==> config.mk <==
export PLATFORM = asap7
export DESIGN_NAME = prog_loader
export DESIGN_NICKNAME = d
export VERILOG_FILES = /design/src/rtl/loader_pkg.sv /design/src/rtl/prog_loader.sv
export SDC_FILE = /design/constraint.sdc
export NUM_CORES = 1
export LEC_CHECK = 0
export BUFFER_PORTS_ARGS = -buffer_cell BUFx3_ASAP7_75t_R
export CAP_MARGIN = 25
export CORE_MARGIN = 0.75
export CORE_UTILIZATION = 56
export CORNER = TC
export DETAILED_ROUTE_END_ITERATION = 10
export HOLD_SLACK_MARGIN = 6.0
export PLACE_DENSITY = 0.78
export SYNTH_ARGS = -nofsm -noshare
export SYNTH_HDL_FRONTEND = slang
export SYNTH_SLANG_ARGS = --single-unit
==> constraint.sdc <==
# times in ps, capacitances in fF
create_clock -name clk -period 520 [get_ports clk]
set_clock_uncertainty 20 [all_clocks]
set_input_delay 26 -clock clk [delete_from_list [all_inputs] [get_ports clk]]
set_output_delay 26 -clock clk [all_outputs]
set_load 5 [all_outputs]
==> src/rtl/loader_pkg.sv <==
`default_nettype none
// ============================================================================
// Module      : loader_pkg
// Description : Shared instruction-memory geometry and program-loader states.
// Revision    : 1.0 - initial release
// ============================================================================
package loader_pkg;

    localparam int          IMEM_ADDR_W = 12;
    localparam int          IMEM_DATA_W = 16;
    localparam int          IMEM_DEPTH  = 1 << IMEM_ADDR_W;
    localparam logic [7:0]  MAGIC_BYTE  = 8'hA5;

    typedef enum logic [3:0] {
        ST_IDLE    = 4'd0,
        ST_ADDR_HI = 4'd1,
        ST_ADDR_LO = 4'd2,
        ST_LEN_HI  = 4'd3,
        ST_LEN_LO  = 4'd4,
        ST_DATA_HI = 4'd5,
        ST_DATA_LO = 4'd6,
        ST_CSUM    = 4'd7,
        ST_DONE    = 4'd8,
        ST_ERR     = 4'd9
    } loader_state_t;

endpackage : loader_pkg
`default_nettype wire

==> src/rtl/prog_loader.sv <==
`default_nettype none
// ============================================================================
// Module      : prog_loader
// Description : Framed byte-stream loader for the instruction memory; holds
//               the core in reset until a checksum-verified image is written.
// Revision    : 1.0 - initial release
// ============================================================================
module prog_loader
    import loader_pkg::*;
#(
    parameter int         ADDR_W = IMEM_ADDR_W,
    parameter int         DATA_W = IMEM_DATA_W,
    parameter logic [7:0] MAGIC  = MAGIC_BYTE
) (
    input  logic              clk,
    input  logic              reset,
    input  logic [7:0]        rx_data,
    input  logic              rx_valid,
    output logic              rx_ready,
    output logic              mem_we,
    output logic [ADDR_W-1:0] mem_addr,
    output logic [DATA_W-1:0] mem_wdata,
    output logic              cpu_hold,
    output logic              done,
    output logic              error
);

    // Range check is done wide enough that ADDR+LEN can never wrap.
    localparam int                 c_SUM_W = ((ADDR_W > 16) ? ADDR_W : 16) + 1;
    localparam logic [c_SUM_W-1:0] c_DEPTH = c_SUM_W'(2 ** ADDR_W);

    loader_state_t      r_state;
    loader_state_t      w_state_nxt;

    logic [ADDR_W-1:0]  r_addr;
    logic [7:0]         r_len_hi;
    logic [ADDR_W-1:0]  r_ptr;
    logic [15:0]        r_remaining;
    logic [7:0]         r_csum;
    logic [7:0]         r_hi;
    logic               r_mem_we;
    logic [ADDR_W-1:0]  r_mem_addr;
    logic [DATA_W-1:0]  r_mem_wdata;

    logic               w_accept;
    logic [15:0]        w_len;
    logic [c_SUM_W-1:0] w_end;
    logic               w_len_bad;
    logic               w_addr_hi_bad;

    assign w_accept      = rx_valid && rx_ready;
    assign w_len         = {r_len_hi, rx_data};
    assign w_end         = c_SUM_W'(r_addr) + c_SUM_W'(w_len);
    assign w_len_bad     = (w_len == 16'd0) || (w_end > c_DEPTH);
    assign w_addr_hi_bad = (rx_data >> (ADDR_W - 8)) != 8'd0;

    // ------------------------------------------------------------------------
    // State register
    // ------------------------------------------------------------------------
    always_ff @(posedge clk or negedge reset) begin
        if (!reset) begin
            r_state <= ST_IDLE;
        end else begin
            r_state <= w_state_nxt;
        end
    end

    // ------------------------------------------------------------------------
    // Next-state logic
    // ------------------------------------------------------------------------
    always_comb begin
        w_state_nxt = r_state;
        if (w_accept) begin
            unique case (r_state)
                ST_IDLE: begin
                    if (rx_data == MAGIC) begin
                        w_state_nxt = ST_ADDR_HI;
                    end
                end
                ST_ADDR_HI: w_state_nxt = w_addr_hi_bad ? ST_ERR : ST_ADDR_LO;
                ST_ADDR_LO: w_state_nxt = ST_LEN_HI;
                ST_LEN_HI:  w_state_nxt = ST_LEN_LO;
                ST_LEN_LO:  w_state_nxt = w_len_bad ? ST_ERR : ST_DATA_HI;
                ST_DATA_HI: w_state_nxt = ST_DATA_LO;
                ST_DATA_LO: w_state_nxt = (r_remaining == 16'd1) ? ST_CSUM : ST_DATA_HI;
                ST_CSUM: begin
                    w_state_nxt = ((r_csum ^ 8'h00) == rx_data) ? ST_DONE : ST_ERR;
                end
                ST_DONE:    w_state_nxt = ST_DONE;
                ST_ERR: begin
                    if (rx_data == MAGIC) begin
                        w_state_nxt = ST_ADDR_HI;
                    end
                end
                default:    w_state_nxt = ST_IDLE;
            endcase
        end
    end

    // ------------------------------------------------------------------------
    // Header capture, write pointer, checksum and memory write port
    // ------------------------------------------------------------------------
    always_ff @(posedge clk or negedge reset) begin
        if (!reset) begin
            r_addr      <= '0;
            r_len_hi    <= '0;
            r_ptr       <= '0;
            r_remaining <= '0;
            r_csum      <= '0;
            r_hi        <= '0;
            r_mem_we    <= 1'b0;
            r_mem_addr  <= '0;
            r_mem_wdata <= '0;
        end else begin
            r_mem_we <= 1'b0;
            if (w_accept) begin
                unique case (r_state)
                    ST_ADDR_HI: r_addr[ADDR_W-1:8] <= rx_data[ADDR_W-9:0];
                    ST_ADDR_LO: r_addr[7:0]        <= rx_data;
                    ST_LEN_HI:  r_len_hi           <= rx_data;
                    ST_LEN_LO: begin
                        if (!w_len_bad) begin
                            r_ptr       <= r_addr;
                            r_remaining <= w_len;
                            r_csum      <= 8'h00;
                        end
                    end
                    ST_DATA_HI: begin
                        r_hi   <= rx_data;
                        r_csum <= r_csum ^ rx_data;
                    end
                    ST_DATA_LO: begin
                        // Address/data stay put between strobes so the memory
                        // side never sees them change under a low mem_we.
                        r_csum      <= r_csum ^ rx_data;
                        r_mem_we    <= 1'b1;
                        r_mem_addr  <= r_ptr;
                        r_mem_wdata <= DATA_W'({r_hi, rx_data});
                        r_ptr       <= r_ptr + 1'b1;
                        r_remaining <= r_remaining - 16'd1;
                    end
                    default: ;
                endcase
            end
        end
    end

    // ------------------------------------------------------------------------
    // Outputs
    // ------------------------------------------------------------------------
    assign rx_ready  = reset && (r_state != ST_DONE);
    assign done      = (r_state == ST_DONE);
    assign cpu_hold  = (r_state != ST_DONE);
    assign error     = (r_state == ST_ERR);
    assign mem_we    = r_mem_we;
    assign mem_addr  = r_mem_addr;
    assign mem_wdata = r_mem_wdata;

endmodule : prog_loader
`default_nettype wire

==> parameters.txt, run 1 <==
Parameter                              Value

Status
  Run status    completed

Layout
  Ratio of cells with drive above 1 in the final layout    approximately a third
  Layout filler cell count    830
  Post-route cell area    105.5 sq um
  Total area of multi-input combinational cells    48.83 sq um
  Layout overhead on the synthesized area    12.62%
  Fin nets    858
  Number of antenna repair diodes    0
  Sequential standard cell area    36.77 sq um

Setup path
  Critical path fanouts, max    31
  CP Data Required Time    550 ps
  Critical path data arrival time    around 530 ps
  Kind of critical path    reg2reg
  Endpoint type of the worst setup path    register
  Worst setup SP type    register

CTS
  Root buffer cell    BUFx4_ASAP7_75t_R
  CTS tree    built
  Clock sinks    slightly below 100
  Clock input transition at the sequential cells of the worst setup and hold paths    30 ps
  Count of H-tree levels built during CTS    3
  Post-CTS setup buffer count    0
  Insertion delay to the later sink of the worst-skew pair    ~67 ps
  Num CTS Buffers    9
  CTS resizes    0
  Clock Path Buffers    2
  Number of hold-repair buffers added at the cts stage    20

Synth
  Flop and latch count out of synthesis    97
  Mean instance size in the synthesized netlist    0.1320 sq um
  Number of synthesis warnings    1
  Portion of synthesized cell area occupied by the leading cell type    39.23%
  Most area-hungry cell type in the Yosys netlist    DFFASRHQNx1_ASAP7_75t_R
  Number of different library cells in the post-synthesis netlist    36
  Library cell with the highest instance count after synthesis    DFFASRHQNx1_ASAP7_75t_R
  Post-synth design cell area    93.72 sq um
  Commonest cells post-synth    DFFASRHQNx1_ASAP7_75t_R (97), INVx1_ASAP7_75t_R (93), OA21x2_ASAP7_75t_R (62)
  Fraction of synthesis flops using an asynchronous set or reset pin    100.0%
  Largest cells by area after synthesis    DFFASRHQNx1_ASAP7_75t_R (39%), OA21x2_ASAP7_75t_R (6.8%), NAND2x1_ASAP7_75t_R (5.6%), AO21x1_ASAP7_75t_R (5.2%), OA211x2_ASAP7_75t_R (4.6%)
  Synth Instances    710
  Sequential share of the synthesized area    39.23%
  Commonest register cell after synthesis    DFFASRHQNx1_ASAP7_75t_R

Drt
  Post-detailed-route count of antenna-violating nets    0
  Total Wirelength    between 1500 and 2000 um
  Vias per cell    7.425
  Post-detailed-route wirelength per cell    around 2.1 um
  Initial DRC Count    ~270
  Pre-antenna DRT Iters    4
  Overall via count from detail_route    about 7000
  DRC errors left    0

Flow run
  Max-capacitance violation count    0

Floorplanning
  Chip width    14.44 um
  Initial core utilization    57.22%
  Number of cell rows    47
  Floorplan die height    14.44 um
  I/O pin total    44
  Area of the core    around 160 sq um
  DIE AREA    208.4 sq um

Power
  Reported leakage power    about 95 nW
  Maximum VDD drop    around 1.9 mV
  PD cells    3012 mW/mm^2

STA
  Hold slack    approximately 4.5 ps
  Endpoints failing hold    0
  Max Clock Freq    about 2000 MHz
  Actual slew at the worst max-slew pin    ~250 ps
  Final Setup Violations    0
  RSZ-0062 raised after global routing    no
  Shortest clock period the worst path allows after layout    502.7 ps
  Share of the clock period used by the worst path after layout    a little over nine tenths
  Tightest slew margin relative to the limit    22.36%
  Max-slew violation count    0
  TNS Setup    0 ps

Global route
  Gr ovfl total    0
  Wire length of the first global-routing pass    3120 um
  Global-route total usage across every layer    11.57%
  Vias in the first global route    6221
  Largest net degree at the start of global routing    98

Hold path
  Kind of path behind the tightest hold check    in2async

Placed design
  Count of input and output buffers    43
  Placement Cell Area    102.2 sq um
  RD Place Congestion    0.5736
  Post-DP HPWL    1329 um
flip-flops by register name, summed over array words and instances (netlist names):
name,cells
r_ptr,12
mem_we,1
r_hi,8
r_remaining,16
r_addr,12
r_len_hi,8
r_csum,8
r_state,4
mem_wdata,16
mem_addr,12
placed cells by master (no fill, tap or decap), types with 2 or more instances in the layout:
cell,netlist,layout
INVx6_ASAP7_75t_R,0,2
AND3x1_ASAP7_75t_R,41,41
AND2x2_ASAP7_75t_R,31,31
AO32x1_ASAP7_75t_R,3,3
OA21x2_ASAP7_75t_R,62,62
OR5x1_ASAP7_75t_R,5,5
NAND2x1_ASAP7_75t_R,60,60
OR2x2_ASAP7_75t_R,11,11
INVx1_ASAP7_75t_R,93,93
TIEHIx1_ASAP7_75t_R,1,97
AO22x1_ASAP7_75t_R,3,3
OR3x1_ASAP7_75t_R,22,22
MAJx2_ASAP7_75t_R,5,5
AOI21x1_ASAP7_75t_R,12,12
OAI22x1_ASAP7_75t_R,18,18
OAI21x1_ASAP7_75t_R,9,9
AOI22x1_ASAP7_75t_R,3,3
BUFx6f_ASAP7_75t_R,1,3
BUFx3_ASAP7_75t_R,3,58
NOR3x1_ASAP7_75t_R,3,3
BUFx4_ASAP7_75t_R,0,9
AND4x1_ASAP7_75t_R,12,12
BUFx2_ASAP7_75t_R,47,22
DFFASRHQNx1_ASAP7_75t_R,97,97
XOR2x2_ASAP7_75t_R,8,8
NOR2x1_ASAP7_75t_R,19,19
XNOR2x2_ASAP7_75t_R,17,17
AO21x1_ASAP7_75t_R,56,56
OR4x1_ASAP7_75t_R,8,8
OA22x2_ASAP7_75t_R,12,12
OA211x2_ASAP7_75t_R,37,37
AO221x1_ASAP7_75t_R,5,5
power by group:
| group | leakage, nW | switching (mW) | total (mW) | internal (mW) |
|---|---|---|---|---|
| sequential | 16.6 | 0 | 0.149 | 0.149 |
| clock | 2.23 | 0.0804 | 0.133 | 0.0526 |
| combinational | 75.9 | 0.0226 | 0.0360 | 0.0133 |
worst paths after layout:
kind | from | endpoint | slack, ps | depth (start not counted)
worst min-delay path | reset | r_csum[5] | 5 | 5
worst max register to register | r_addr[3] | r_remaining[14] | 17 | 11
worst max-delay path | r_addr[3] | r_remaining[14] | 17 | 11
min in group clk | rx_valid | r_state[1] | 10 | 4
worst min register to register | r_remaining[6] | r_remaining[6] | 40 | 1
max in group asynchronous | reset | mem_we | 386 | 5
worst max-delay path, stage by stage, from the launching register on:
cell and delay (ps):
DFFASRHQNx1_ASAP7_75t_R 82, XNOR2x1_ASAP7_75t_R 37, OA21x2_ASAP7_75t_R 23, OA211x2_ASAP7_75t_R 47, OA211x2_ASAP7_75t_R 35, AO221x1_ASAP7_75t_R 32
OR4x1_ASAP7_75t_R 38, OR5x1_ASAP7_75t_R 47, AOI211x1_ASAP7_75t_R 26, BUFx6f_ASAP7_75t_R 38, OA211x2_ASAP7_75t_R 34, OA22x2_ASAP7_75t_R 22
cell type report:
type / instances / share of cell area (%)
multi-input cells: 466 / 46.26
flip-flops and latches: 97 / 34.84
repair buffers: 82 / 6.672
tie cells: 97 / 4.020
inverters: 94 / 3.909
well taps: 94 / 2.597
clock buffers: 12 / 1.299
clock inverters: 4 / 0.4006
stage by stage:
stage	instances	util (%)	setup WS (ps)	power, mW
floorplan	806	-	23.70	0.1775
global placement	909	62.41	38.00	0.1863
detailed placement	909	62.41	31.69	0.1866
CTS	945	64.40	23.33	0.3173
global route	946	64.44	7.576	0.3259
finish	946	64.44	17.27	0.3179
kinds of logic after synthesis:
kind of cell / share of synthesized area, %
buffers and inverters: 8.619
AND/OR/NAND/NOR: 20.61
adder cells (fa/ha/maj): 0.7001
XOR/XNOR: 4.465
flip-flops: 39.23
other: 0.04667
AO/OA/AOI/OAI: 26.32
metal layers:
layer	GRT usage (%)	vias to the layer above	wire [um]
M1	-	2604	-
M2	28.35	3817	686
M3	23.31	555	973
M4	2.594	48	263
M5	2.394	0	40
M6	0	0	0
M7	0	-	0
Note: power is estimated with default switching activity, not from simulation.
==> run 2: changes to the inputs <==
CORE_MARGIN = not set   (was 0.75)
==> run 2 against run 1 <==
Compared with the run above: die area up 7.0%; worst hold slack improved by 7.8 ps; routed wire length up 1.4%; via count up 1.4%; total power shrank 2.9%; clock power decreased by 7%; core utilization grew 0.37 points; final cell count rose by 0.74%; combinational power is essentially flat; global-route usage decreased by 0.66 points; critical path type unchanged.
==> parameters.txt, run 2 (synthesis results as in run 1) <==
Parameter                              Value

Status
  Run status    completed

CTS
  Clock sinks    97 (unchanged)
  Clock input transition at the sequential cells of the worst setup and hold paths    31 ps (about the same)
  CTS resizes    0 (unchanged)
  Num CTS Buffers    9 (unchanged)
  CTS tree    built
  Clock Path Buffers    2 (unchanged)
  Root buffer cell    BUFx4_ASAP7_75t_R
  Post-CTS setup buffer count    0 (unchanged)
  Insertion delay to the later sink of the worst-skew pair    68 ps (about the same)
  Number of hold-repair buffers added at the cts stage    23 (+15%)
  Count of H-tree levels built during CTS    3 (unchanged)

STA
  Shortest clock period the worst path allows after layout    506.9 ps (+4.204 ps)
  RSZ-0062 raised after global routing    no
  Actual slew at the worst max-slew pin    165.4 ps (-83.08 ps)
  Max Clock Freq    1973 MHz (-0.83%)
  Share of the clock period used by the worst path after layout    97.49% (+0.81 points)
  TNS Setup    0 ps (unchanged)
  Max-slew violation count    0 (unchanged)
  Tightest slew margin relative to the limit    48.32% (+26 points)
  Endpoints failing hold    0 (unchanged)
  Worst setup margin    13.06 ps (-4.204 ps)
  Final Setup Violations    0 (unchanged)

Placed design
  RD Place Congestion    0.5851 (+2.0%)
  Placement Cell Area    102.6 sq um (+0.34%)
  Post-DP HPWL    1371 um (+3.2%)
  Count of input and output buffers    43 (unchanged)
  Placed cells    913 (+0.44%)
  Post-placement setup slack    27.27 ps (-4.419 ps)

Power
  PD cells    2910 mW/mm^2 (-3.4%)
  Maximum VDD drop    1.442 mV (-24%)
  Reported leakage power    95.36 nW (+0.72%)
  Post-route total power    0.3089 mW (-2.9%)

Floorplanning
  Chip width    14.94 um (+3.5%)
  Area of the core    163.8 sq um (unchanged)
  Initial core utilization    57.22% (unchanged)
  Number of cell rows    47 (unchanged)
  Floorplan die height    14.94 um (+3.5%)
  I/O pin total    44 (unchanged)
  DIE AREA    223.1 sq um (+7.0%)

Setup path
  Cell with the largest stage delay on the worst path    DFFASRHQNx1_ASAP7_75t_R
  Largest stage delay on the critical path    82 ps (about the same)
  Worst setup SP type    register
  Endpoint type of the worst setup path    register
  CP Data Required Time    551 ps (about the same)
  R2r worst-path depth    11 (unchanged)
  Kind of critical path    reg2reg
  Critical path data arrival time    538 ps (+5 ps)
  Crit Reg-Reg Endpoint    r_remaining[4]
  Launching point of the worst reg2reg path    r_addr[3]
  Minimum setup slack among reg-to-reg paths    13 ps (-4 ps)
  Most frequent cell on the critical path    OA211x2_ASAP7_75t_R
  Critical path fanouts, max    18 (-42%)
  Critical Path, Cell by Cell    XNOR2x1 -> OA21x2 -> OA211x2 -> OA211x2 -> AO221x1 -> OR4x1 -> OR5x1 -> AOI211x1 -> BUFx3 -> OA211x2 -> OA22x2

Drt
  Post-detailed-route wirelength per cell    2.089 um (+0.68%)
  Post-detailed-route count of antenna-violating nets    0 (unchanged)
  Initial DRC Count    202 (-24%)
  DR WL M3    1000 um (+2.8%)
  DR WL M4    255 um (-3.0%)
  M2 wire length    694 um (+1.2%)
  Pre-antenna DRT Iters    4 (unchanged)
  Total Wirelength    1991 um (+1.4%)
  Overall via count from detail_route    7123 (+1.4%)
  Vias per cell    7.474 (+0.66%)
  DRC errors left    0 (unchanged)

Layout
  Leading cell types in the layout, fill and taps excluded    DFFASRHQNx1_ASAP7_75t_R (97), TIEHIx1_ASAP7_75t_R (97), INVx1_ASAP7_75t_R (93)
  Layout overhead on the synthesized area    13.27%
  Fin nets    865 (+0.82%)
  Ratio of cells with drive above 1 in the final layout    33.76% (+0.54 points)
  Number of antenna repair diodes    0 (unchanged)
  Post-route non-filler standard cell count    953 (+0.74%)
  Layout filler cell count    820 (-1.2%)
  Post-route cell area    106.2 sq um (+0.58%)

Global route
  Global-route total usage across every layer    10.91% (-0.66 points)
  Largest net degree at the start of global routing    98 (unchanged)
  Vias in the first global route    6271 (+0.80%)
  Wire length of the first global-routing pass    3169 um (+1.6%)
  Gr ovfl total    0 (unchanged)

Flow run
  Max-capacitance violation count    0 (unchanged)

Hold path
  Kind of path behind the tightest hold check    in2async
run 2: changes by cell type in the layout (fill, tap and decap cells not counted):
cell and delta:
INVx4_ASAP7_75t_R +1, BUFx3_ASAP7_75t_R +4, BUFx2_ASAP7_75t_R +3, INVx5_ASAP7_75t_R +1, INVx6_ASAP7_75t_R -1, BUFx10_ASAP7_75t_R -1, BUFx8_ASAP7_75t_R -1, CKINVDCx6p67_ASAP7_75t_R +1
run 2: layout make-up:
type	count	area [sq um]	share of cell area (%)
repair buffers	89	7.611	7.169
flip-flops and latches	97	36.77	34.64
inverters	94	4.126	3.887
clock inverters	6	0.8456	0.7966
tie cells	97	4.243	3.997
clock buffers	10	0.9914	0.9339
well taps	94	2.741	2.582
multi-input cells	466	48.83	46.00
run 2: stage by stage:
step                hold slack [ps]  util, %
floorplan                    -15.16        -
global placement              36.17    62.63
detailed placement            37.41    62.63
CTS                           7.348    64.77
global route                  10.90    64.82
finish                        12.29    64.82
run 2: how the worst max path moves through the flow:
stage,start,end,slack [ps],cells after the start
3_3_place_gp,r_addr[3],r_ptr[0],34,11
3_5_place_dp,r_addr[3],r_ptr[1],27,11
5_1_grt,r_addr[3],r_remaining[4],7,11
2_1_floorplan,r_addr[3],r_remaining[11],24,12
4_1_cts,r_addr[3],r_ptr[11],19,11
6_report,r_addr[3],r_remaining[4],13,11
run 2: worst max-delay path: cells and delay by family (launching register included):
kind	cells	cell delay, ps
DFF	1	82
and+or+nand+nor	2	84
AOI/OAI and AO/OA	7	220
xor gates and xnor gates	1	37
buffers and inverters	1	41
run 2: power by group:
part           switching, mW  internal (mW)
Clock                 0.0830         0.0408
Sequential                 0          0.149
Combinational         0.0226         0.0136
run 2: metal layers:
layer | share of wire, % | GRT usage [%]
M7 | 0 | 0
M6 | 0.050 | 0
M2 | 35 | 26.57
M3 | 50 | 22.08
M4 | 13 | 2.088
M5 | 2.0 | 2.429
==> run 3: changes to the inputs <==
REMOVE_ABC_BUFFERS = 1   (was not set)
==> run 3 against run 2 <==
Compared with the run above: total power rose by 1.2%; sequential share of layout area rose by 0.16 points; combinational power barely moved; worst setup slack got worse by 2.7 ps; core utilization fell by 0.29 points; global-route usage rose by 0.096 points.
==> parameters.txt, run 3 (synthesis results as in run 1) <==
Parameter                              Value

Drt
  Vias per cell    7.482 (about the same)
  Post-detailed-route count of antenna-violating nets    0 (unchanged)
  Total Wirelength    2005 um (+0.70%)
  DRC errors left    0 (unchanged)
  DR WL M3    1019 um (+1.9%)
  DR WL M4    268 um (+5.1%)
  Pre-antenna DRT Iters    4 (unchanged)
  Top layer in use    M5
  Overall via count from detail_route    7085 (-0.53%)
  Post-detailed-route wirelength per cell    2.117 um (+1.3%)
  Initial DRC Count    168 (-17%)
  M2 wire length    659 um (-5.0%)

Flow run
  Max-capacitance violation count    0 (unchanged)

Layout
  Number of antenna repair diodes    0 (unchanged)
  Fin nets    860 (-0.58%)
  Layout filler cell count    888 (+8.3%)
  Share of the core filled with cells    64.52% (-0.29 points)
  Ratio of cells with drive above 1 in the final layout    33.29% (-0.47 points)
  Layout overhead on the synthesized area    12.76%
  Leading cell types in the layout, fill and taps excluded    DFFASRHQNx1_ASAP7_75t_R (97), TIEHIx1_ASAP7_75t_R (97), INVx1_ASAP7_75t_R (93)

Floorplanning
  Floorplan die height    14.94 um (unchanged)
  Chip width    14.94 um (unchanged)
  Area of the core    163.8 sq um (unchanged)
  Initial core utilization    57.22% (unchanged)
  Number of cell rows    47 (unchanged)
  I/O pin total    44 (unchanged)
  DIE AREA    223.1 sq um (unchanged)

Placed design
  RD Place Congestion    0.5727 (-2.1%)
  Post-DP HPWL    1366 um (-0.38%)
  Count of input and output buffers    43 (unchanged)
  Post-placement setup slack    21.13 ps (-6.142 ps)

STA
  Shortest clock period the worst path allows after layout    509.6 ps (+2.692 ps)
  Worst setup margin    10.37 ps (-2.692 ps)
  RSZ-0062 raised after global routing    no
  Hold slack    9.335 ps (-2.955 ps)
  Share of the clock period used by the worst path after layout    98.01% (+0.52 points)
  Actual slew at the worst max-slew pin    220.8 ps (+55.39 ps)
  Max-slew violation count    0 (unchanged)
  Tightest slew margin relative to the limit    31.01% (-17 points)
  Final Setup Violations    0 (unchanged)
  Endpoints failing hold    0 (unchanged)
  Max Clock Freq    1962 MHz (-0.53%)

Setup path
  Dominant delay contributor by cell family on the critical path    compound AO/OA/AOI/OAI gates
  Critical path data arrival time    540 ps (+2 ps)
  Critical Path, Cell by Cell    XNOR2x2 -> AND2x2 -> OA31x2 -> OA211x2 -> AO221x1 -> OR4x1 -> OR5x1 -> AOI211x1 -> BUFx6f -> OA211x2 -> OA22x2
  Critical path buffers and inverters    1 (unchanged)
  R2r worst-path depth    11 (unchanged)
  CP Data Required Time    550 ps (about the same)
  Launching point of the worst reg2reg path    r_addr[4]
  Most frequent cell on the critical path    OA211x2_ASAP7_75t_R
  Endpoint type of the worst setup path    register
  Cell with the largest stage delay on the worst path    DFFASRHQNx1_ASAP7_75t_R
  Minimum setup slack among reg-to-reg paths    10 ps (-3 ps)
  Critical path fanouts, max    28 (+10)
  Worst setup path startpoint    r_addr[4]
  Kind of critical path    reg2reg
  Worst setup SP type    register
  Crit Reg-Reg Endpoint    r_remaining[0]
  Largest stage delay on the critical path    78 ps (-4 ps)

Global route
  Largest net degree at the start of global routing    68 (-31%)
  Gr ovfl total    0 (unchanged)
  Global-route total usage across every layer    11.00% (+0.096 points)
  Vias in the first global route    6463 (+3.1%)
  Wire length of the first global-routing pass    3191 um (+0.69%)

CTS
  Count of H-tree levels built during CTS    3 (unchanged)
  Root buffer cell    BUFx4_ASAP7_75t_R
  Clock Path Buffers    2 (unchanged)
  Clock input transition at the sequential cells of the worst setup and hold paths    28 ps (-2 ps)
  Num CTS Buffers    9 (unchanged)
  Clock sinks    97 (unchanged)
  Insertion delay to the later sink of the worst-skew pair    68 ps (about the same)
  CTS tree    built

Hold path
  Kind of path behind the tightest hold check    in2reg
  Hold Startpoint    rx_data[7]
  Hold depth    4
  Worst Hold Endpoint    r_hi[7]

Power
  Reported leakage power    95.35 nW (about the same)
  Post-route total power    0.3127 mW (+1.2%)
  Maximum VDD drop    1.476 mV (+2.4%)
  PD cells    2959 mW/mm^2 (+1.7%)

Status
  Run status    completed
[run 3: cell count changes in the layout (fill, tap and decap cells not counted)]
| cell | change |
|---|---|
| BUFx6f_ASAP7_75t_R | +1 |
| BUFx10_ASAP7_75t_R | +2 |
| BUFx3_ASAP7_75t_R | -2 |
| INVx4_ASAP7_75t_R | -2 |
| INVx3_ASAP7_75t_R | +1 |
| BUFx2_ASAP7_75t_R | -4 |
| INVx6_ASAP7_75t_R | -1 |
| CKINVDCx6p67_ASAP7_75t_R | -1 |
[run 3: stage by stage]
step | TNS (ps) | cells | area (sq um)
finish | 0 | 947 | 105.7
global route | 0 | 947 | 105.7
CTS | 0 | 946 | 105.6
detailed placement | 0 | 911 | 102.5
global placement | 0 | 911 | 102.5
floorplan | -5012 | 754 | 93.97
[run 3: layout make-up]
class / count / area (sq um) / area share, %
inverters: 94 / 4.126 / 3.905
clock buffers: 12 / 1.400 / 1.325
clock inverters: 3 / 0.2770 / 0.2621
repair buffers: 84 / 7.290 / 6.898
multi-input cells: 466 / 48.83 / 46.21
flip-flops and latches: 97 / 36.77 / 34.80
well taps: 94 / 2.741 / 2.594
tie cells: 97 / 4.243 / 4.015
[run 3: report_power, final]
part           switching [mW]  internal [mW]  total [mW]
combinational          0.0229         0.0131      0.0361
clock                  0.0751         0.0525       0.128
sequential                  0          0.149       0.149
[run 3: per-layer routing]
metal	vias to the layer above	track usage [%]
M7	-	0
M6	0	0
M5	0	3.287
M4	61	2.633
M3	517	22.71
M2	3900	25.02
M1	2607	-
[run 3: worst max-delay path by stage]
stage / endpoint / slack (ps) / cells past startpoint
CTS: r_remaining[0] / 14 / 11
global placement: r_remaining[5] / 26 / 11
global route: r_remaining[0] / 0.3 / 11
finish: r_remaining[0] / 10 / 11
detailed placement: r_remaining[4] / 21 / 11
floorplan: r_ptr[0] / -146 / 10
[run 3: repair_timing]
action,in CTS,in global routing
hold buffers,20,0
gates resized for setup,0,0
setup buffers,0,1
endpoints found under the hold margin,74,0
endpoints found under the setup margin,0,5
[run 3: tightest hold or removal path, delay by kind of cell]
family / cells / cell delay (ps)
AOI/OAI and AO/OA: 1 / 27
buffers and inverters: 3 / 60
